[src/rtl/hamming_stream_ctrl.sv]
// Serial Hamming(7,4) decoder controller: bit-stream assembly, syndrome/correct, output FIFO.
// Optional statistics counters are built only when HAMMING_ERR_STATS_EN is defined.
module hamming_stream_ctrl #(
    parameter int FIFO_DEPTH = 2,
    parameter int CNT_W      = 16
) (
    input  logic             clk,
    input  logic             rst_n,
    input  logic             clr,
    input  logic             s_bit,
    input  logic             s_valid,
    output logic             s_ready,
    output logic [3:0]       m_data,
    output logic [2:0]       m_syn,
    output logic             m_err,
    output logic             m_valid,
    input  logic             m_ready,
    output logic [CNT_W-1:0] cw_count,
    output logic [CNT_W-1:0] corr_count
);
    localparam int PTR_W = $clog2(FIFO_DEPTH);
    localparam logic [0:0] ST_ASSEMBLE = 1'b0;
    localparam logic [0:0] ST_DECODE   = 1'b1;

    logic [0:0]       r_state;
    logic [2:0]       r_bit_cnt;
    logic [6:0]       r_cw;
    logic [7:0]       r_mem [FIFO_DEPTH];
    logic [7:0]       r_last;
    logic [PTR_W-1:0] r_wr_ptr;
    logic [PTR_W-1:0] r_rd_ptr;
    logic [PTR_W:0]   r_count;

    logic [2:0] w_syn;
    logic       w_err;
    logic [6:0] w_mask;
    logic [6:0] w_fix;
    logic [3:0] w_data;
    logic [7:0] w_entry;
    logic [7:0] w_head;
    logic       w_full;
    logic       w_empty;
    logic       w_push;
    logic       w_pop;
    logic       w_accept;

    assign w_syn = {r_cw[6] ^ r_cw[5] ^ r_cw[4] ^ r_cw[3],
                    r_cw[6] ^ r_cw[5] ^ r_cw[2] ^ r_cw[1],
                    r_cw[6] ^ r_cw[4] ^ r_cw[2] ^ r_cw[0]};
    assign w_err = (w_syn != 3'b000);

    // Only data-bit syndromes need a fix; parity-bit errors do not touch the nibble.
    always_comb begin
        w_mask = 7'b0000000;
        case (w_syn)
            3'b111:  w_mask = 7'b1000000;
            3'b110:  w_mask = 7'b0100000;
            3'b101:  w_mask = 7'b0010000;
            3'b011:  w_mask = 7'b0000100;
            default: w_mask = 7'b0000000;
        endcase
    end

    assign w_fix    = r_cw ^ w_mask;
    assign w_data   = {w_fix[2], w_fix[4], w_fix[5], w_fix[6]};
    assign w_entry  = {w_data, w_syn, w_err};

    assign w_full   = (r_count == FIFO_DEPTH[PTR_W:0]);
    assign w_empty  = (r_count == '0);
    assign w_push   = (r_state == ST_DECODE) && !w_full;
    assign w_pop    = !w_empty && m_ready;
    assign s_ready  = rst_n && (r_state == ST_ASSEMBLE);
    assign w_accept = s_valid && s_ready;

    always_ff @(posedge clk or negedge rst_n) begin
        if (!rst_n) begin
            r_state   <= ST_ASSEMBLE;
            r_bit_cnt <= 3'd0;
            r_cw      <= 7'd0;
        end else if (r_state == ST_ASSEMBLE) begin
            if (w_accept) begin
                r_cw[r_bit_cnt] <= s_bit;
                if (r_bit_cnt == 3'd6) begin
                    r_bit_cnt <= 3'd0;
                    r_state   <= ST_DECODE;
                end else begin
                    r_bit_cnt <= r_bit_cnt + 3'd1;
                end
            end
        end else if (w_push) begin
            r_state <= ST_ASSEMBLE;
        end
    end

    // Full is the registered count, so a same-cycle pop frees space only from the next cycle.
    always_ff @(posedge clk or negedge rst_n) begin
        if (!rst_n) begin
            for (int i = 0; i < FIFO_DEPTH; i++) r_mem[i] <= 8'd0;
            r_wr_ptr <= '0;
            r_rd_ptr <= '0;
            r_count  <= '0;
            r_last   <= 8'd0;
        end else begin
            if (w_push) begin
                r_mem[r_wr_ptr] <= w_entry;
                r_wr_ptr        <= r_wr_ptr + PTR_W'(1);
            end
            if (w_pop) begin
                r_last   <= r_mem[r_rd_ptr];
                r_rd_ptr <= r_rd_ptr + PTR_W'(1);
            end
            case ({w_push, w_pop})
                2'b10:   r_count <= r_count + (PTR_W+1)'(1);
                2'b01:   r_count <= r_count - (PTR_W+1)'(1);
                default: r_count <= r_count;
            endcase
        end
    end

    assign w_head  = w_empty ? r_last : r_mem[r_rd_ptr];
    assign m_data  = w_head[7:4];
    assign m_syn   = w_head[3:1];
    assign m_err   = w_head[0];
    assign m_valid = !w_empty;

`ifdef HAMMING_ERR_STATS_EN
    logic [CNT_W-1:0] r_cw_count;
    logic [CNT_W-1:0] r_corr_count;

    always_ff @(posedge clk or negedge rst_n) begin
        if (!rst_n) begin
            r_cw_count   <= '0;
            r_corr_count <= '0;
        end else if (clr) begin
            r_cw_count   <= '0;
            r_corr_count <= '0;
        end else if (w_push) begin
            if (r_cw_count != {CNT_W{1'b1}})
                r_cw_count <= r_cw_count + CNT_W'(1);
            if (w_err && (r_corr_count != {CNT_W{1'b1}}))
                r_corr_count <= r_corr_count + CNT_W'(1);
        end
    end

    assign cw_count   = r_cw_count;
    assign corr_count = r_corr_count;
`else
    logic w_unused_clr;
    assign w_unused_clr = clr;
    assign cw_count     = '0;
    assign corr_count   = '0;
`endif

endmodule
[config.mk]
export PLATFORM = asap7
export DESIGN_NAME = hamming_stream_ctrl
export DESIGN_NICKNAME = d
export VERILOG_FILES = /design/src/rtl/hamming_stream_ctrl.sv
export SDC_FILE = /design/constraint.sdc
export NUM_CORES = 1
export LEC_CHECK = 0
export BUFFER_PORTS_ARGS = -buffer_cell BUFx4_ASAP7_75t_R
export CAP_MARGIN = 20
export CORE_MARGIN = 1
export CORE_UTILIZATION = 45
export CORNER = TC
export CTS_CLUSTER_SIZE = 20
export DETAILED_ROUTE_END_ITERATION = 12
export PLACE_DENSITY = 0.67
export SLEW_MARGIN = 20
export SYNTH_ARGS = -nofsm -noshare
export SYNTH_HDL_FRONTEND = slang
export SYNTH_SLANG_ARGS = --single-unit
export TNS_END_PERCENT = 50
[constraint.sdc]
# times in ps, capacitances in fF
create_clock -name clk -period 540 [get_ports clk]
set_input_delay 27 -clock clk [delete_from_list [all_inputs] [get_ports clk]]
set_output_delay 27 -clock clk [all_outputs]
set_load 1 [all_outputs]
==> results of run 1 <==
power by group:
group	switching, mW	internal (mW)
logic	0.110	0.158
registers	0.0482	0.136
clock network	0.0280	0.0241
kinds of logic (layout without fill, tap and decap cells):
| family | after synthesis | count (layout) | share of synthesized area |
|---|---|---|---|
| flops | 39 | 39 | 0.434 |
| simple gates | 73 | 73 | 0.195 |
| compound gates | 60 | 60 | 0.170 |
| other cells | 2 | 71 | 0.00257 |
| xor+xnor | 17 | 17 | 0.0835 |
| buf+inv | 58 | 43 | 0.115 |
critical path, stage by stage (launching register included):
cell and delay [ps]:
DFFASRHQNx1 122, NAND2x1 34, OA21x2 28, AO21x1 19, BUFx4 23
cell type report:
| cell class | instances | area, µm² |
|---|---|---|
| Fill cell | 412 | 34.1 |
| Sequential cell | 39 | 14.8 |
| Clock buffer | 7 | 0.744 |
| Inverter | 17 | 0.744 |
| Tie cell | 71 | 3.11 |
| Multi-Input combinational cell | 150 | 15.3 |
| Timing Repair Buffer | 18 | 1.72 |
| Tap cell | 62 | 1.81 |
| Clock inverter | 1 | 0.0729 |
layout by cell type (no fill, tap or decap), drive strengths merged:
master     netlist  layout
DFFASRHQN       39      39
TIEHI            1      39
TIELO            1      32
NAND2           30      30
AO21            29      29
OA21            27      27
BUF             41      25
NOR2            20      20
INV             17      18
XNOR2           12      12
AND3             9       9
OR3              5       5
XOR2             5       5
AND2             4       4
OR4              3       3
OA211            2       2
AO221            1       1
NAND3            1       1
OAI21            1       1
OR2              1       1
flip-flops by register name, summed over array words and instances, names as in the netlist:
| register | flops |
|---|---|
| r_state | 1 |
| r_cw | 7 |
| r_mem | 16 |
| r_last | 8 |
| r_bit_cnt | 3 |
| r_rd_ptr | 1 |
| r_count | 2 |
| r_wr_ptr | 1 |
layer usage:
metal	vias to the layer above	part of all wire
M7	-	0
M6	0	0
M5	0	0.047
M4	32	0.074
M3	73	0.49
M2	1088	0.38
M1	796	-
how the worst min path moves through the flow:
| stage | to | cells past startpoint | startpoint |
|---|---|---|---|
| 2_1_floorplan | r_bit_cnt[0] | 0 | rst_n |
| 5_1_grt | r_count[0] | 2 | m_ready |
| 6_report | r_count[0] | 2 | m_ready |
| 3_5_place_dp | r_last[0] | 1 | rst_n |
| 3_3_place_gp | r_last[0] | 1 | rst_n |
| 4_1_cts | r_cw[2] | 2 | s_bit |
per-stage QoR:
stage | util | setup WS [ps]
floorplan | - | 276
global placement | 0.514 | 261
detailed placement | 0.514 | 260
CTS | 0.528 | 227
global route | 0.529 | 216
finish | 0.529 | 231
==> key figures, run 1 <==
Setup path
  • RR Endpoint: r_mem[6]
  • CP Data Arrival Time: 282 ps
  • Flop2flop setup slack: 256 ps
  • Setup CP Type: flip-flop to output port
  • Setup crit start kind: flip-flop
  • Crit-path max FO: 17
  • Critical path capture point: m_data[3]
  • Nature of the critical path endpoint: output port
  • Crit path from: r_rd_ptr
  • FF-to-FF Start: r_cw[6]
  • Critical Path RT: 513 ps
  • Worst Reg2Reg Path Length in Cells: 5

STA
  • RSZ-0062 raised after global routing: false
  • Hold Fails Final Rpt: 0
  • Final Max Slew Viols: 0
  • Slew Limit Headroom: 0.544
  • # setup viols final: 0
  • Final Critical Period: 309 ps
  • Hold slack: 5.30 ps
  • Setup tns final: 0 ps
  • Fmax achieved: 3240 MHz
  • Final critical-path share of the clock period: 0.572
  • Clock Skew: 4.81 ps
  • Slew @ Worst Pin: 146 ps

GRT
  • Grt ovf: 0
  • Busiest grt layer: M2
  • M2 GRT Util: 0.110
  • Total GRT Usage: 0.0540
  • Largest net degree at the start of global routing: 35
  • M3 Use GR: 0.109
  • Vias in the first global route: 1,922
  • First-pass GRT wire length: 811 µm
  • Grt M4 use: 0.0249

Synth
  • Post-Syn Area: 34.0 µm²
  • Count leader, synth: DFFASRHQNx1
  • Synthesized area per cell: 0.137 µm²
  • Largest cells by area after synthesis: DFFASRHQNx1 43%, OA21x2 8.1%, BUFx2 7.5%
  • Yosys Warn Count: 1
  • Synth Register Bits: 39
  • Commonest cells in the netlist: 39 x DFFASRHQNx1, 35 x BUFx2, 29 x AO21x1, 29 x NAND2x1, 27 x OA21x2
  • Post-Synthesis Cells: 249
  • Netlist cell types: 28
  • Async S/R FF share, synth: 1.00
  • Synth top area share: 0.434
  • Main flop type after synthesis: DFFASRHQNx1
  • Sequential-to-total area share from yosys stat: 0.434
  • Area leader, netlist: DFFASRHQNx1

Die
  • Width of the chip: 10.7 µm
  • Starting Density: 0.471
  • IO Pins: 48
  • Die footprint: 114 µm²
  • Core Area: 72.3 µm²
  • Die Y: 10.7 µm
  • Row count: 31

Clock network
  • CTS max path bufs: 2
  • Post-cts sizing count: 0
  • CTS Buf Count: 5
  • Clock sink count: 39
  • Setup Fix Bufs, Post-CTS: 0
  • CTS tree: built
  • Worst-skew pair later-pin latency: 53 ps
  • Clk pin slew, worst setup/hold paths: 36 ps
  • Htree depth: 2
  • Clock Tree Root: BUFx2
  • Hold-fix buffers, CTS: 3

Placement
  • DP Area: 37.1 µm²
  • Estimated wirelength of the detail-placed design: 362 µm
  • IO Port Bufs: 14
  • Final Wtd Congestion: 0.513
  • Placed cell count: 353

Route
  • Routed Antenna Nets: 0
  • Vias per cell: 5.45
  • Wire per inst: 1.33 µm
  • Wire length on M2: 187 µm
  • M4 WL: 36 µm
  • 1st-pass router iterations: 3
  • Final wirelength: 486 µm
  • Via count: 1,989
  • Drt first-iter violations: 50
  • M3 wire len: 238 µm
  • Drt drc: 0

Finish
  • Design area: 38.2 µm²
  • Layout cell share with drive strength beyond 1: 0.234
  • Layout area overhead: 12.3%
  • Ant. Diodes: 0
  • Net count, final: 308
  • Layout Cells excl Fill: 365

Power and ir drop
  • Worst vdd ir: 3.88 mV
  • Final Power: 0.504 mW
  • Power per cell area: 13,200 nW/µm²
  • Lkg Pwr: 22.8 nW

Flow run
  • Max Cap Viol: 0

Run status
  • Status: finished, final reports clean

Hold path
  • Hold crit path type: input pin to flip-flop
Power figures use the tool's default switching activity.
==> run 2, diff against run 1 <==
- clock period: 540 -> 290 ps (I/O delays scaled with it)
==> run 2 against run 1 <==
  * Clock skew rose by 1.1 ps
  * Largest cell class unchanged
  * Utilization grew 0.89 points
  * Critical path depth grew 1
  * Highest routed layer unchanged
  * First-iteration DRC count shrank 68%
==> key figures, run 2 (synthesis results as in run 1) <==
Run status
  • Status: finished, final reports clean

Route
  • Final wirelength: 492 µm
  • 1st-pass router iterations: 3
  • Drt drc: 0
  • Routed Antenna Nets: 0
  • Via count: 2,069
  • Wire length on M2: 190 µm
  • M4 WL: 42 µm
  • M3 wire len: 231 µm
  • Wire per inst: 1.31 µm
  • DR top layer: M5
  • Drt first-iter violations: 16
  • Vias per cell: 5.52

STA
  • Fmax achieved: 3550 MHz
  • Hold Fails Final Rpt: 0
  • Slew Limit Headroom: 0.607
  • Setup tns final: 0 ps
  • Final Max Slew Viols: 0
  • RSZ-0062 raised after global routing: false
  • # setup viols final: 0
  • Slew @ Worst Pin: 126 ps
  • Final critical-path share of the clock period: 0.971
  • Clock Skew: 5.88 ps
  • Final Critical Period: 282 ps
  • Hold slack: 6.45 ps

Finish
  • Ant. Diodes: 0
  • Net count, final: 318
  • Reg with most FFs: r_mem
  • Layout cell share with drive strength beyond 1: 0.259
  • Design area: 38.9 µm²
  • Largest register FFs: 16
  • Most frequent cells in the layout: 39 x DFFASRHQNx1, 39 x TIEHIx1, 32 x TIELOx1, 29 x NAND2x1, 29 x AO21x1
  • Top flop regs: r_mem x16, r_last x8, r_cw x7
  • Layout area overhead: 14.2%
  • Core Util, Final: 0.538

Die
  • Core Area: 72.3 µm²
  • Row count: 31
  • Starting Density: 0.471
  • IO Pins: 48
  • Die Y: 10.7 µm
  • Width of the chip: 10.7 µm
  • Die footprint: 114 µm²

GRT
  • Total GRT Usage: 0.0537
  • Vias in the first global route: 1,851
  • First-pass GRT wire length: 799 µm
  • Largest net degree at the start of global routing: 40
  • Grt ovf: 0

Hold path
  • Hold crit path type: input pin to flip-flop

Setup path
  • Nature of the critical path endpoint: flip-flop
  • Critical Path RT: 326 ps
  • CP max stage cell: DFFASRHQNx1
  • Setup crit start kind: flip-flop
  • CP Data Arrival Time: 317 ps
  • Crit-path max FO: 5
  • Setup CP Type: flip-flop to flip-flop
  • Slowest stage delay, CP: 93 ps
  • Critical Path, Cell by Cell: XOR2x1, XNOR2x1, OR3x1, XOR2x2, OA21x2

Flow run
  • Max Cap Viol: 0

Clock network
  • Post-cts sizing count: 0
  • CTS tree: built
  • Clock sink count: 39
  • Clock Tree Root: BUFx2
  • CTS max path bufs: 2
  • Worst-skew pair later-pin latency: 53 ps
  • CTS Buf Count: 5
  • Htree depth: 2
  • Clk pin slew, worst setup/hold paths: 36 ps

Power and ir drop
  • Lkg Pwr: 23.9 nW
  • Power per cell area: 24,000 nW/µm²
  • Worst vdd ir: 6.29 mV

Placement
  • Estimated wirelength of the detail-placed design: 373 µm
  • IO Port Bufs: 14
  • DP Area: 37.7 µm²
  • Final Wtd Congestion: 0.502
==> run 2: cell count changes in the layout (fill, tap and decap cells not counted) <==
cell	before	now
BUFx3	0	10
BUFx10	1	0
BUFx8	1	0
BUFx2	9	10
INVx3	1	2
==> run 2: report_power, final <==
group          internal, mW  switching, mW  total, mW  leakage, nW
sequential            0.253         0.0764      0.329         6.70
combinational         0.306          0.221      0.527         16.6
clock                0.0239         0.0522     0.0760        0.563
==> run 2: timing repair <==
| action | CTS | global route |
|---|---|---|
| endpoints found under the setup margin | 0 | 8 |
| setup buffers | 0 | 3 |
| endpoints found under the hold margin | 28 | 1 |
| hold buffers | 3 | 1 |
==> run 2: per-stage QoR <==
stage / cells / setup slack (ps) / total power, mW
6_report: 375 / 8.42 / 0.932
5_1_grt: 375 / 0.974 / 0.972
4_1_cts: 371 / 2.33 / 0.933
3_5_place_dp: 360 / 16.1 / 0.858
3_3_place_gp: 360 / 18.1 / 0.854
2_1_floorplan: 318 / 26.3 / 0.785
==> run 2: area by class of cell <==
cell class              instances  area [µm²]
fillers                       407        33.4
multi-input cells             150        15.3
flip-flops and latches         39        14.8
tie cells                      71        3.11
repair buffers                 28        2.60
well taps                      62        1.81
inverters                      17       0.744
clock buffers                   6       0.437
clock inverters                 2       0.146
==> run 2: routing by layer <==
metal  up-vias  GRT usage
M7           -          0
M6           0          0
M5           0     0.0214
M4          33     0.0256
M3          83      0.102
M2        1137      0.115
M1         816          -
==> run 2: path summary, 6_finish.rpt <==
check	start	endpoint	slack (ps)	cells after the start
worst max-delay path	r_cw[6]	r_mem[6]	8	5
max in group asynchronous	rst_n	r_last[7]	242	3
min in group asynchronous	rst_n	r_last[6]	13	3
worst min register to register	r_mem[5]	r_mem[5]	69	2
worst min-delay path	s_bit	r_cw[6]	6	3
worst max register to register	r_cw[6]	r_mem[6]	8	5
==> run 2: worst max-delay path: cells and delay by family (launching register included) <==
| family | cells | cell delay [ps] |
|---|---|---|
| flops | 1 | 93 |
| simple gates | 1 | 35 |
| xor+xnor | 3 | 116 |
| compound gates | 1 | 21 |
==> run 3, diff against run 2 <==
- REMOVE_ABC_BUFFERS: unset -> 1
==> run 3 against run 2 <==
  * First-iteration DRC count grew 100%
  * Critical path depth is the same
  * Fmax grew 0.71%
  * Sequential power is essentially flat
  * Critical endpoint is now r_mem[14]
  * Via count shrank 1.0%
  * Sequential cell count is the same
  * Register-to-register slack gained 2 ps
  * Worst setup slack gained 2.0 ps
  * Global-route usage grew 0.13 points
  * Count of clock-buffer cells in the layout grew 1
  * Final cell count shrank 1.3%
  * Routed wire length grew 0.41%
==> key figures, run 3 (synthesis results as in run 1) <==
Run status
  • Status: finished, final reports clean

Die
  • Starting Density: 0.471
  • IO Pins: 48
  • Die footprint: 114 µm²
  • Width of the chip: 10.7 µm
  • Die Y: 10.7 µm
  • Core Area: 72.3 µm²
  • Row count: 31

Route
  • M3 wire len: 236 µm
  • Wire length on M2: 187 µm
  • Vias per cell: 5.54
  • Wire per inst: 1.34 µm
  • 1st-pass router iterations: 2
  • Routed Antenna Nets: 0
  • Drt first-iter violations: 32
  • Final wirelength: 494 µm
  • M4 WL: 45 µm
  • Via count: 2,048
  • Drt drc: 0

STA
  • Slew @ Worst Pin: 122 ps
  • Final Max Slew Viols: 0
  • Setup tns final: 0 ps
  • Hold Fails Final Rpt: 0
  • Worst setup margin: 10.4 ps
  • Clock Skew: 4.52 ps
  • RSZ-0062 raised after global routing: false
  • Slew Limit Headroom: 0.619
  • Hold slack: 3.62 ps
  • # setup viols final: 0
  • Final Critical Period: 280 ps
  • Final critical-path share of the clock period: 0.964
  • Fmax achieved: 3580 MHz

Placement
  • DP Area: 37.7 µm²
  • Estimated wirelength of the detail-placed design: 369 µm
  • Final Wtd Congestion: 0.514
  • IO Port Bufs: 14
  • Placed cell count: 359
  • DP Worst Slack: 16.0 ps

Setup path
  • Crit-path max FO: 5
  • Setup crit start kind: flip-flop
  • Setup CP Type: flip-flop to flip-flop
  • Nature of the critical path endpoint: flip-flop
  • CP Data Arrival Time: 317 ps
  • Critical Path RT: 327 ps

Finish
  • Layout area overhead: 13.7%
  • Design area: 38.7 µm²
  • Layout Cells excl Fill: 370
  • Reg with most FFs: r_mem
  • Net count, final: 314
  • Fill count: 414
  • Layout cell share with drive strength beyond 1: 0.247
  • Largest register FFs: 16
  • Most frequent cells in the layout: 39 x DFFASRHQNx1, 39 x TIEHIx1, 32 x TIELOx1, 29 x NAND2x1, 29 x AO21x1
  • Ant. Diodes: 0
  • Top flop regs: r_mem x16, r_last x8, r_cw x7

GRT
  • M3 Use GR: 0.106
  • Largest net degree at the start of global routing: 40
  • Grt ovf: 0
  • Total GRT Usage: 0.0550
  • M2 GRT Util: 0.116
  • First-pass GRT wire length: 811 µm
  • Vias in the first global route: 1,876
  • Busiest grt layer: M2
  • Grt M4 use: 0.0256

Clock network
  • Clk pin slew, worst setup/hold paths: 33 ps
  • CTS Buf Count: 5
  • Clock Tree Root: BUFx2
  • CTS max path bufs: 2
  • Clock sink count: 39
  • Post-cts sizing count: 0
  • CTS tree: built
  • Htree depth: 2
  • Worst-skew pair later-pin latency: 52 ps

Power and ir drop
  • Worst vdd ir: 5.96 mV
  • Lkg Pwr: 23.8 nW
  • Power per cell area: 24,300 nW/µm²

Hold path
  • Hold crit path type: input pin to flip-flop

Flow run
  • Max Cap Viol: 0
==> run 3: area by class of cell <==
type,count,area (µm²),area share
clock buffers,7,0.744,0.0192
inverters,17,0.744,0.0192
multi-input cells,150,15.3,0.394
flip-flops and latches,39,14.8,0.382
well taps,62,1.81,0.0467
tie cells,71,3.11,0.0802
repair buffers,24,2.26,0.0584
==> run 3: metal layers <==
metal | vias to the layer above | share of wire
M1 | 806 | -
M2 | 1136 | 0.38
M3 | 77 | 0.48
M4 | 29 | 0.091
M5 | 0 | 0.053
M6 | 0 | 0
M7 | - | 0
==> run 3: what timing repair did <==
action                     CTS  global route
setup endpoints to repair    0             4
hold endpoints to repair    20             0
setup buffers                0             1
hold buffers                 3             0
==> run 3: metrics by stage <==
| stage | utilization | power, mW |
|---|---|---|
| floorplan | - | 0.772 |
| detailed placement | 0.521 | 0.855 |
| finish | 0.535 | 0.941 |
| global placement | 0.521 | 0.849 |
| global route | 0.535 | 0.979 |
| CTS | 0.534 | 0.946 |
==> run 3: worst max-delay path, stage by stage, from the launching register on <==
cell,delay (ps)
DFFASRHQNx1,92
XOR2x1,44
XNOR2x1,36
OR3x1,35
XOR2x2,35
OA21x2,21
==> run 3: final timing paths <==
| check | startpoint | end | slack [ps] | depth (start not counted) |
|---|---|---|---|---|
| max | r_cw[6] | r_mem[14] | 10 | 5 |
| min | s_valid | r_bit_cnt[0] | 4 | 3 |
| max reg2reg | r_cw[6] | r_mem[14] | 10 | 5 |
| min reg2reg | r_mem[2] | r_mem[2] | 69 | 2 |
| max in group asynchronous | rst_n | r_last[4] | 244 | 3 |
| min in group asynchronous | rst_n | r_bit_cnt[2] | 13 | 3 |
==> run 3: power breakdown <==
group | total, mW | switching, mW | leakage (nW) | internal, mW
Combinational | 0.518 | 0.219 | 16.2 | 0.298
Clock | 0.0928 | 0.0493 | 0.887 | 0.0435
Sequential | 0.330 | 0.0773 | 6.70 | 0.253
